**config.mk**
```make
export PLATFORM = ihp-sg13g2
export DESIGN_NAME = sram_axi_arbiter
export DESIGN_NICKNAME = d
export VERILOG_FILES = /design/src/rtl/sram_axi_arbiter_pkg.sv /design/src/rtl/sram_strb_gen.sv /design/src/rtl/sram_axi_arbiter.sv
export SDC_FILE = /design/constraint.sdc
export NUM_CORES = 1
export LEC_CHECK = 0
export BUFFER_PORTS_ARGS = -buffer_cell sg13g2_buf_2
export CORE_MARGIN = 20
export CORE_UTILIZATION = 45
export CTS_CLUSTER_DIAMETER = 40
export DETAILED_ROUTE_END_ITERATION = 7
export GPL_ROUTABILITY_DRIVEN = 0
export GPL_TIMING_DRIVEN = 0
export PLACE_DENSITY = 0.93
export SLEW_MARGIN = 0
export SYNTH_ARGS = -nofsm -noshare
export SYNTH_HDL_FRONTEND = slang
export SYNTH_SLANG_ARGS = --single-unit
```
**constraint.sdc**
```tcl
create_clock -name clk -period 3.8 [get_ports clk]
set_input_delay 0.38 -clock clk [delete_from_list [all_inputs] [get_ports clk]]
set_output_delay 0.38 -clock clk [all_outputs]
set_load 0.01 [all_outputs]
```
**src/rtl/sram_axi_arbiter_pkg.sv**
```systemverilog
// Shared types and AXI constants for the SRAM-like to AXI bridge.
package sram_axi_arbiter_pkg;

  typedef enum logic [2:0] {
    IDLE,
    RD_ADDR,
    RD_DATA,
    WR_REQ,
    WR_RESP
  } axi_state_t;

  localparam logic [1:0] AXI_BURST_INCR = 2'b01;
  localparam logic [7:0] AXI_LEN_SINGLE = 8'd0;

  // One SRAM-like request as seen at a core port
  typedef struct packed {
    logic        req;
    logic        wr;
    logic [1:0]  size;
    logic [31:0] addr;
    logic [31:0] wdata;
  } sram_req_t;

  // Response toward a core port
  typedef struct packed {
    logic        addr_ok;
    logic        data_ok;
    logic [31:0] rdata;
  } sram_resp_t;

endpackage

```
**src/rtl/sram_strb_gen.sv**
```systemverilog
// Byte-lane strobe and AXI size from an SRAM-like size/offset pair.
module sram_strb_gen
  import sram_axi_arbiter_pkg::*;
(
  input  logic [1:0] size,
  input  logic [1:0] addr,
  output logic [3:0] wstrb,
  output logic [2:0] axsize
);

  logic [1:0] size_eff;

  // Size 3 has no meaning on a 32-bit port; treat it as a full word
  always_comb begin
    size_eff = (size == 2'd3) ? 2'd2 : size;
    axsize   = {1'b0, size_eff};
    case (size_eff)
      2'd0:    wstrb = 4'b0001 << addr;
      2'd1:    wstrb = 4'b0011 << {addr[1], 1'b0};
      default: wstrb = 4'b1111;
    endcase
  end

endmodule

```
**src/rtl/sram_axi_arbiter.sv**
```systemverilog
// Serialises the inst and data SRAM-like ports onto one single-beat AXI master.
module sram_axi_arbiter
  import sram_axi_arbiter_pkg::*;
#(
  parameter logic [3:0] INST_ID = 4'd0,
  parameter logic [3:0] DATA_ID = 4'd1
) (
  input  logic        clk,
  input  logic        rst,
  input  logic        inst_req,
  input  logic        inst_wr,
  input  logic [1:0]  inst_size,
  input  logic [31:0] inst_addr,
  input  logic [31:0] inst_wdata,
  output logic        inst_addr_ok,
  output logic        inst_data_ok,
  output logic [31:0] inst_rdata,
  input  logic        data_req,
  input  logic        data_wr,
  input  logic [1:0]  data_size,
  input  logic [31:0] data_addr,
  input  logic [31:0] data_wdata,
  output logic        data_addr_ok,
  output logic        data_data_ok,
  output logic [31:0] data_rdata,
  output logic [3:0]  arid,
  output logic [31:0] araddr,
  output logic [7:0]  arlen,
  output logic [2:0]  arsize,
  output logic [1:0]  arburst,
  output logic        arvalid,
  input  logic        arready,
  input  logic [3:0]  rid,
  input  logic [31:0] rdata,
  input  logic [1:0]  rresp,
  input  logic        rlast,
  input  logic        rvalid,
  output logic        rready,
  output logic [3:0]  awid,
  output logic [31:0] awaddr,
  output logic [7:0]  awlen,
  output logic [2:0]  awsize,
  output logic [1:0]  awburst,
  output logic        awvalid,
  input  logic        awready,
  output logic [31:0] wdata,
  output logic [3:0]  wstrb,
  output logic        wlast,
  output logic        wvalid,
  input  logic        wready,
  input  logic [3:0]  bid,
  input  logic [1:0]  bresp,
  input  logic        bvalid,
  output logic        bready
);

  axi_state_t state, state_nxt;
  sram_req_t  inst_q, data_q, lat;
  sram_resp_t inst_rsp, data_rsp;
  logic       owner_data;
  logic       aw_done, w_done;
  logic [2:0] axsize;

  // inst_wr is ignored: the fetch port only ever reads
  assign inst_q = '{req: inst_req, wr: 1'b0, size: inst_size, addr: inst_addr, wdata: inst_wdata};
  assign data_q = '{req: data_req, wr: data_wr, size: data_size, addr: data_addr, wdata: data_wdata};

  sram_strb_gen u_strb (
    .size   (lat.size),
    .addr   (lat.addr[1:0]),
    .wstrb  (wstrb),
    .axsize (axsize)
  );

  // State register
  always_ff @(posedge clk or posedge rst) begin
    if (rst) state <= IDLE;
    else     state <= state_nxt;
  end

  // Latch the granted request; track per-channel write handshakes
  always_ff @(posedge clk or posedge rst) begin
    if (rst) begin
      lat        <= '0;
      owner_data <= 1'b0;
      aw_done    <= 1'b0;
      w_done     <= 1'b0;
    end else if (state == IDLE) begin
      aw_done <= 1'b0;
      w_done  <= 1'b0;
      if (data_req || inst_req) begin
        owner_data <= data_req;
        lat        <= data_req ? data_q : inst_q;
      end
    end else if (state == WR_REQ) begin
      if (awvalid && awready) aw_done <= 1'b1;
      if (wvalid && wready)   w_done  <= 1'b1;
    end
  end

  // Next state and handshake outputs; addr_ok is held low while rst is up
  always_comb begin
    state_nxt = state;
    inst_rsp  = '{addr_ok: 1'b0, data_ok: 1'b0, rdata: rdata};
    data_rsp  = '{addr_ok: 1'b0, data_ok: 1'b0, rdata: rdata};
    arvalid   = 1'b0;
    rready    = 1'b0;
    awvalid   = 1'b0;
    wvalid    = 1'b0;
    bready    = 1'b0;
    case (state)
      IDLE: begin
        if (!rst) begin
          if (data_req) begin
            data_rsp.addr_ok = 1'b1;
            state_nxt        = data_wr ? WR_REQ : RD_ADDR;
          end else if (inst_req) begin
            inst_rsp.addr_ok = 1'b1;
            state_nxt        = RD_ADDR;
          end
        end
      end
      RD_ADDR: begin
        arvalid = 1'b1;
        if (arready) state_nxt = RD_DATA;
      end
      RD_DATA: begin
        rready = 1'b1;
        if (rvalid) begin
          if (owner_data) data_rsp.data_ok = 1'b1;
          else            inst_rsp.data_ok = 1'b1;
          state_nxt = IDLE;
        end
      end
      WR_REQ: begin
        awvalid = !aw_done;
        wvalid  = !w_done;
        if ((aw_done || awready) && (w_done || wready)) state_nxt = WR_RESP;
      end
      WR_RESP: begin
        bready = 1'b1;
        if (bvalid) begin
          data_rsp.data_ok = 1'b1;
          state_nxt        = IDLE;
        end
      end
      default: state_nxt = IDLE;
    endcase
  end

  assign inst_addr_ok = inst_rsp.addr_ok;
  assign inst_data_ok = inst_rsp.data_ok;
  assign inst_rdata   = inst_rsp.rdata;
  assign data_addr_ok = data_rsp.addr_ok;
  assign data_data_ok = data_rsp.data_ok;
  assign data_rdata   = data_rsp.rdata;

  assign arid    = owner_data ? DATA_ID : INST_ID;
  assign araddr  = lat.addr;
  assign arlen   = AXI_LEN_SINGLE;
  assign arsize  = axsize;
  assign arburst = AXI_BURST_INCR;
  assign awid    = owner_data ? DATA_ID : INST_ID;
  assign awaddr  = lat.addr;
  assign awlen   = AXI_LEN_SINGLE;
  assign awsize  = axsize;
  assign awburst = AXI_BURST_INCR;
  assign wdata   = lat.wdata;
  assign wlast   = 1'b1;

  // Response IDs/status and rlast are not used by a single-outstanding bridge
  logic unused_ok;
  assign unused_ok = ^{inst_wr, rid, rresp, rlast, bid, bresp};

endmodule

```
# After elaboration in Yosys (flattened, before gate mapping)
# Index checks and enable logic that the tools add are counted.
[totals]
latch_bits = 0
rom_bits = 0
input_bits = 188
mem_count = 0
regBits = 72
ramBits = 0
wordCells = 76
out_inout_bits = 208
[classes]
n_lt_le_gt_ge = 0
n_shift = 2
eq_ne = 12
multipliers = 0
bitwise = 0
div = 0
n_mux = 38
n_addsub = 0
reduce_logical = 17
[op_table]
columns = ["cell", "n"]
rows = [
  ["$mux W66", 1],
  ["$mux W1", 25],
  ["$mux W3", 7],
  ["$pmux W3 S5", 1],
  ["$ne A2 B2 Y1 const B", 4],
  ["$pmux W4 S2", 1],
  ["$eq A3 B2 Y1 const B", 2],
  ["$reduce_and A2 Y1", 3],
  ["$reduce_and A6 Y1", 1],
  ["$reduce_bool A2 Y1", 3],
  ["$mux W2", 2],
  ["$shl A1 B2 Y4 const A", 1],
  ["$shl A2 B2 Y4 const A", 1],
  ["$eq A3 B1 Y1 const B", 1],
  ["$eq A3 B3 Y1 const B", 1],
  ["$logic_and A1 B1 Y1", 3],
  ["$logic_not A3 Y1", 1],
  ["$logic_or A1 B1 Y1", 3],
  ["$ne A3 B3 Y1 const B", 1],
  ["$eq A2 B1 Y1 const B", 1],
  ["$eq A2 B2 Y1 const B", 1],
  ["$logic_not A1 Y1", 2],
  ["$logic_not A2 Y1", 1],
  ["$ne A2 B1 Y1 const B", 1],
  ["$pmux W1 S2", 1],
]

# Longest topological paths before layout
# Gate-level depths: netlist of run 1.
[logic_depth]
depth_word = 6
mapped_depth = 8

# Modules after synthesis
# From an unflattened synthesis of run 1, not the netlist that was laid out.
[hier_totals]
cells_unflattened = 628
area_unflattened_um2 = 8585.7
[modules_own_cells]
columns = ["mod", "area_per_inst_um2", "instances", "cells_each"]
rows = [
  ["sram_axi_arbiter", 8487.7, 1, 616],
  ["sram_strb_gen", 98.0, 1, 12],
]

# Worst setup path after synthesis of run 1
# OpenSTA, ideal clock, no wires.
[synth_timing]
path_type = "input-to-output"
from = "input port rst"
to = "output port inst_addr_ok"
setup_slack_ps = 1600
path_buffers = 0
t_arrival_ps = 1820
stages = 2
cell_sequence = "inv_1 -> and4_1"
[synth_via]
elab_chain_cells = 2
[synth_rtl]
columns = ["element", "line", "text"]
rows = [
  ["start: declaration", "sram_axi_arbiter.sv:9", "input logic rst,"],
  ["$mux W1", "sram_axi_arbiter.sv:113", "if (!rst) begin"],
  ["$mux W1", "sram_axi_arbiter.sv:111", "case (state)"],
  ["end: declaration", "sram_axi_arbiter.sv:15", "output logic inst_addr_ok,"],
]
# No other way between the ends.

# Worst setup path in the final report of run 1
[layout_timing]
from = "input port data_req"
to = "output port inst_addr_ok"
[layout_via]
elab_chain_cells = 3
[layout_rtl]
columns = ["element", "line", "text"]
rows = [
  ["start: declaration", "sram_axi_arbiter.sv:18", "input logic data_req,"],
  ["$mux W1", "sram_axi_arbiter.sv:114", "if (data_req) begin"],
  ["$mux W1", "sram_axi_arbiter.sv:113", ""],
  ["$mux W1", "sram_axi_arbiter.sv:111", ""],
]
# No other way between the ends.

==> results of run 1 <==
cell families (layout without fill, tap and decap cells):
family / count (synthesis) / count (layout) / synth area share, %
and+or+nand+nor: 165 / 165 / 16.9
DFF: 72 / 72 / 41.0
other: 2 / 29 / 0.169
AOI/OAI and AO/OA: 148 / 148 / 17.0
buffers and inverters: 234 / 622 / 24.1
muxes: 4 / 4 / 0.843
cells in the mapped netlist (all sizes together) (2+ instances only):
master / instances / area share (%)
buf: 227 / 24
a21oi: 133 / 15
nor2: 73 / 7.1
dfrbpq: 72 / 41
and2: 66 / 7.0
o21ai: 11 / 1.2
inv: 7 / 0.46
nand2: 7 / 0.59
mux2: 4 / 0.84
nor3: 4 / 0.42
nand2b: 3 / 0.32
nor2b: 3 / 0.36
a21o: 2 / 0.30
nand3: 2 / 0.21
or2: 2 / 0.21
or3: 2 / 0.30
sequential cells by signal, indices dropped and copies added (netlist names):
register    count
w_done          1
aw_done         1
owner_data      1
wdata          32
state           3
lat             2
araddr         32
layout make-up:
type	count	share of cell area (%)
sequential	72	28.3
inverter	7	0.321
timing repair buffer	363	25.8
clock inverter	8	0.350
tie	29	1.69
clock buffer	17	3.15
buffer	227	16.3
multi-input combinational	317	24.0
tightest hold or removal path, delay by kind of cell:
kind,cells,cell delay (ps)
buffers and inverters,1,60
AOI/OAI and AO/OA,2,120
worst max-delay path by stage:
stage | startpoint | endpoint | slack (ps) | cells past startpoint
floorplan | rst | inst_addr_ok | 1600 | 2
global placement | rst | inst_addr_ok | 1070 | 4
detailed placement | data_req | inst_addr_ok | 2020 | 8
CTS | data_req | inst_addr_ok | 2010 | 8
global route | state[0] | inst_addr_ok | 1930 | 5
finish | data_req | inst_addr_ok | 2030 | 8
per-stage QoR:
step	area [um2]	cells	worst slack [ps]	utilization, %
global route	12500	1040	1930	68.3
detailed placement	12000	1015	2020	65.9
floorplan	8800	652	1600	-
finish	12500	1040	2030	68.3
global placement	11700	971	1070	64.2
CTS	12500	1040	2010	68.3
where the power goes:
group	switching (uW)	total (uW)	internal, uW
Sequential	175	1710	1530
Combinational	875	1800	925
Clock	216	539	323
Total	1270	4040	2780
routing by layer:
metal   up-vias  share of wire, %
Metal1     2694                 -
Metal2     2200                56
Metal3       76                43
Metal4        2               1.7
Metal5        -            0.0035
cell usage in the layout, fill, tap and decap left out, types with 20 or more instances in the layout:
cell type | netlist | layout
nor2_1 | 51 | 51
buf_8 | 15 | 31
nor2_2 | 22 | 22
buf_2 | 6 | 325
a21oi_2 | 20 | 20
tielo | 1 | 26
a21oi_1 | 113 | 113
dfrbpq_1 | 72 | 72
buf_1 | 201 | 245
and2_1 | 66 | 66
==> results.md, run 1 <==
* Status: finished with violations
* Violated checks: fanout limit
* Max-fanout violation count at 1
* R2r setup slk at 2130 ps
* Post-Route Setup TNS at 0 ps
* Power per cell area at 325 mW/mm2
* Metal4 wire len at 476 um
* Vias in the first global route at 5,171
* GR Overflow Total at 0
* Synth Instances at 625
* Slowest-stage cell, CP: buf_1
* Global Route Usage Sum at 11.6%
* CP Class: primary input to output pin
* Clk buf depth at 2
* CP Cell Sequence: buf_8 -> inv_2 -> buf_4 -> buf_1 -> buf_2 -> buf_1 -> and4_1 -> buf_2
* Clk slew on worst S/H paths at 30 ps
* CTS Buf Count at 17
* Antenna viol nets, final at 0
* Die Area at 0.0318 mm2
* Global Route Metal4 Usage at 0.273%
* Crit-path max FO at 8
* Largest net degree at the start of global routing at 17
* WHS Path Cells at 3
* Max-cap violations at 0
* Final Hold Fails at 0
* R2R Path End: araddr[30]
* Max_slew headroom at 83.7%
* Worst R2R Start: state[0]
* Worst Setup Start Kind: primary input
* Die Wd at 178 um
* Cell Rows at 35
* Htree depth at 4
* Syn-to-layout area delta at 44.7%
* Hold slack final at 268 ps
* Metal3 routed WL at 12.1 mm
* Initial core utilization at 47.2%
* Max Clk Rate at 564 MHz
* Nets@finish at 1,222
* Overall Power at 4040 uW
* Avg Vias per Cell at 4.78
* Reg2reg path depth at 9
* Area of the multi-input gates at 0.00299 mm2
* FF+latch count, synth at 72
* Final Setup Violations at 0
* Drt total wl at 28.4 mm
* Hold Crit Start: inst_addr[13]
* Initial antenna violation count at 0
* Clk root buf: buf_4
* RSZ-0062 raised after global routing: no
* Sequential share of the synthesized area at 41.0%
* Crit end category: output pin
* Static Leak at 0.459 uW
* Worst skew pair latency at 330 ps
* Clk_skew at 3.57 ps
* Slowest Stage Delay on Critical Path at 210 ps
* Hold-fix buffers, CTS at 0
* Share of cells above drive strength 1 at 39.0%
* Metal3 usage at 17.9%
* Final Cycle Share at 46.7%
* Buffers & Inverters on Critical Path at 7
* Distinct cell type count after synthesis at 31
* TritonCTS clock tree: done
* Min-Delay Path Class: primary input to flip-flop
* First-pass GRT wire length at 40.1 mm
* Worst slew pin tran at 408 ps
* WL Metal2 at 15.8 mm
* FF/Latch Area at 0.00353 mm2
* I/O pins at 396
* Port Buffers at 319
* Post-CTS sizing at 0
* Hold path endpoint: araddr[13]
* Post-CTS Setup Bufs at 0
* DRC at 0
* Iter 0 DRT Violations at 241
* Via count at 4,972
* Max VDD drop at 3630 uV
* Die Ht at 178 um
* First-pass DRT Iterations at 4
* Syn avg cell area at 13.8 um2
* Fill count at 924
* Worst Path Arrival at 1390 ps
* # diodes at 0
* Post-DP HPWL at 24.3 mm
* GRT Max-Usage Layer: Metal2
* TAP cells at 0
* Worst endpoint required time at 3420 ps
* Placeable Area at 0.0182 mm2
* Avg WL per Cell at 27.3 um
* Delay-heaviest family, CP: buffers and inverters
* Synth warnings at 1
* Synth Cell Area at 0.00861 mm2
* Fin crit period at 1770 ps
* Max-slew violations at 0
* Clock tree sinks at 72
* GR Layer Usage Metal2 at 29.6%
* Prevailing post-synth register cell: dfrbpq_1
Power figures use the tool's default switching activity.
==> run 2: changes to the inputs <==
CORE_UTILIZATION = 39   (was 45)
PLACE_DENSITY = 0.86   (was 0.93)
clock period = 1.6 ns   (was 3.8 ns; I/O delays follow)
==> results.md, run 2 (synthesis gave the netlist of run 1 again) <==
* Antenna viol nets, final at 0 (unchanged)
* Avg Vias per Cell at 4.71 (was 4.78)
* # diodes at 0 (unchanged)
* Die Ht at 189 um (was 178 um)
* Delay-heaviest family, CP: buffers and inverters (unchanged)
* Hold Crit Start: inst_addr[6] (was inst_addr[13])
* Min-Delay Path Class: primary input to flip-flop (unchanged)
* First-pass DRT Iterations at 4 (unchanged)
* FF/Latch Area at 0.00353 mm2 (unchanged)
* Global Route Usage Sum at 10.1% (was 11.6%)
* Vias in the first global route at 5,119 (was 5,171)
* Overall Power at 10,400 uW (was 4040 uW)
* RSZ-0062 raised after global routing: no (unchanged)
* Slowest Stage Delay on Critical Path at 210 ps (about the same)
* Max VDD drop at 6550 uV (was 3630 uV)
* Post-CTS Setup Bufs at 0 (unchanged)
* Static Leak at 0.635 uW (was 0.459 uW)
* Most common cell after layout, fill and taps aside: buf_2 (unchanged)
* Max Clk Rate at 671 MHz
* Initial antenna violation count at 0 (unchanged)
* Crit end category: flip-flop (was output pin)
* I/O pins at 396 (unchanged)
* GR Overflow Total at 0 (unchanged)
* Clock tree sinks at 72 (unchanged)
* Hold slack final at 84.9 ps (was 268 ps)
* Post-DP HPWL at 24.4 mm (was 24.3 mm)
* R2R Path End: araddr[30] (unchanged)
* Worst Path Arrival at 1660 ps (was 1390 ps)
* Worst slack at placement at -84.2 ps (was 2020 ps)
* R2r setup slk at 110 ps (was 2130 ps)
* Clk slew on worst S/H paths at 30 ps (about the same)
* Max-fanout violation count at 1 (unchanged)
* CP Class: flip-flop to flip-flop (was primary input to output pin)
* Initial core utilization at 40.4% (was 47.2%)
* Drt total wl at 28.0 mm (was 28.4 mm)
* Clk buf depth at 2 (unchanged)
* Buffers & Inverters on Critical Path at 5 (was 7)
* Max-cap violations at 0 (unchanged)
* Crit-path max FO at 8 (unchanged)
* TritonCTS clock tree: done (unchanged)
* Fill count at 1,164 (was 924)
* Cell Rows at 38 (was 35)
* Worst R2R Start: state[0] (unchanged)
* Worst endpoint required time at 1770 ps (was 3420 ps)
* Slowest-stage cell, CP: buf_1 (unchanged)
* Post-Route Setup TNS at 0 ps (unchanged)
* First-pass GRT wire length at 40.1 mm (about the same)
* Violated checks: fanout limit (unchanged)
* Die Wd at 189 um (was 178 um)
* Utilization after layout at 60.2% (was 68.3%)
* CP Cell Sequence: or3_1 -> nor2_2 -> buf_8 -> buf_16 -> buf_2 -> buf_16 -> buf_1 -> nor2_2 -> a21oi_2 (was buf_8 -> inv_2 -> buf_4 -> buf_1 -> buf_2 -> buf_1 -> and4_1 -> buf_2)
* Die Area at 0.0356 mm2 (was 0.0318 mm2)
* Area of the multi-input gates at 0.00299 mm2 (unchanged)
* Worst Setup Start Kind: flip-flop (was primary input)
* Nets@finish at 1,223 (was 1,222)
* CTS Buf Count at 17 (unchanged)
* Final Worst Setup Slack at 110 ps (was 2030 ps)
* Final Hold Fails at 0 (unchanged)
* WHS Path Cells at 3 (unchanged)
* Most frequent cells in the layout: buf_2, buf_1, a21oi_1 (unchanged)
* Reg2reg path depth at 9 (unchanged)
* Status: finished with violations (unchanged)
* Placeable Area at 0.0213 mm2 (was 0.0182 mm2)
* Via count at 4,900 (was 4,972)
* Max_slew headroom at 87.3% (was 83.7%)
* Port Buffers at 319 (unchanged)
* Avg WL per Cell at 26.9 um (was 27.3 um)
* Iter 0 DRT Violations at 154 (was 241)
* DRC at 0 (unchanged)
* Max-slew violations at 0 (unchanged)
* Fin crit period at 1490 ps
* Share of cells above drive strength 1 at 39.2% (was 39.0%)
* Power per cell area at 812 mW/mm2 (was 325 mW/mm2)
* Hold path endpoint: araddr[6] (was araddr[13])
* Syn-to-layout area delta at 48.9% (was 44.7%)
* Htree depth at 4 (unchanged)
* TAP cells at 0 (unchanged)
* Final Cycle Share at 93.1%
* Clk root buf: buf_8 (was buf_4)
* Largest net degree at the start of global routing at 17 (unchanged)
* Final Setup Violations at 0 (unchanged)
* Worst skew pair latency at 290 ps (was 330 ps)
* Worst slew pin tran at 318 ps (was 408 ps)
* Clk_skew at 9.29 ps (was 3.57 ps)
run 2: cell count changes in the layout (fill, tap and decap cells not counted):
cell and change:
buf_16 +16, buf_2 +1, buf_4 -1, buf_8 -15, inv_1 -1, inv_2 +1
run 2: worst max path at each step:
stage	startpoint	endpoint	cells after the start
after floorplan	rst	state[0]	4
after global placement	rst	state[0]	5
after detailed placement	state[0]	araddr[30]	9
after CTS	state[0]	araddr[30]	9
after global routing	state[0]	araddr[28]	9
final	state[0]	araddr[30]	9
run 2: tightest hold or removal path: stages:
cell     delay (ps)
buf_2            60
a21oi_1          70
a21oi_1          60
run 2: area by class of cell:
class | instances | area share, %
plain buffers | 227 | 15.9
clock buffers | 17 | 5.84
clock inverters | 8 | 0.340
inverters | 7 | 0.326
multi-input cells | 317 | 23.4
flip-flops and latches | 72 | 27.5
tie cells | 29 | 1.64
repair buffers | 364 | 25.1
run 2: layer usage:
metal	global-route usage, %	wire (um)	up-vias
Metal4	0.0374	256	0
Metal5	0	0	-
Metal1	-	-	2691
Metal2	25.1	15100	2164
Metal3	16.4	12600	45
run 2: metrics by stage:
stage | cell area [um2] | cells
final | 12800 | 1041
after global routing | 12800 | 1041
after CTS | 12800 | 1041
after detailed placement | 12000 | 1016
after global placement | 11700 | 971
after floorplan | 8810 | 652
run 2: repair_timing:
action                                  CTS  global route
hold endpoints to repair                  0             0
hold buffers                              0             0
resized for setup                         1             0
endpoints found under the setup margin   25             0
run 2: where the power goes:
group	internal, uW	total, uW	switching (uW)
Sequential	3640	4030	396
Clock	1510	2140	631
Combinational	2190	4230	2040
Total	7330	10400	3070
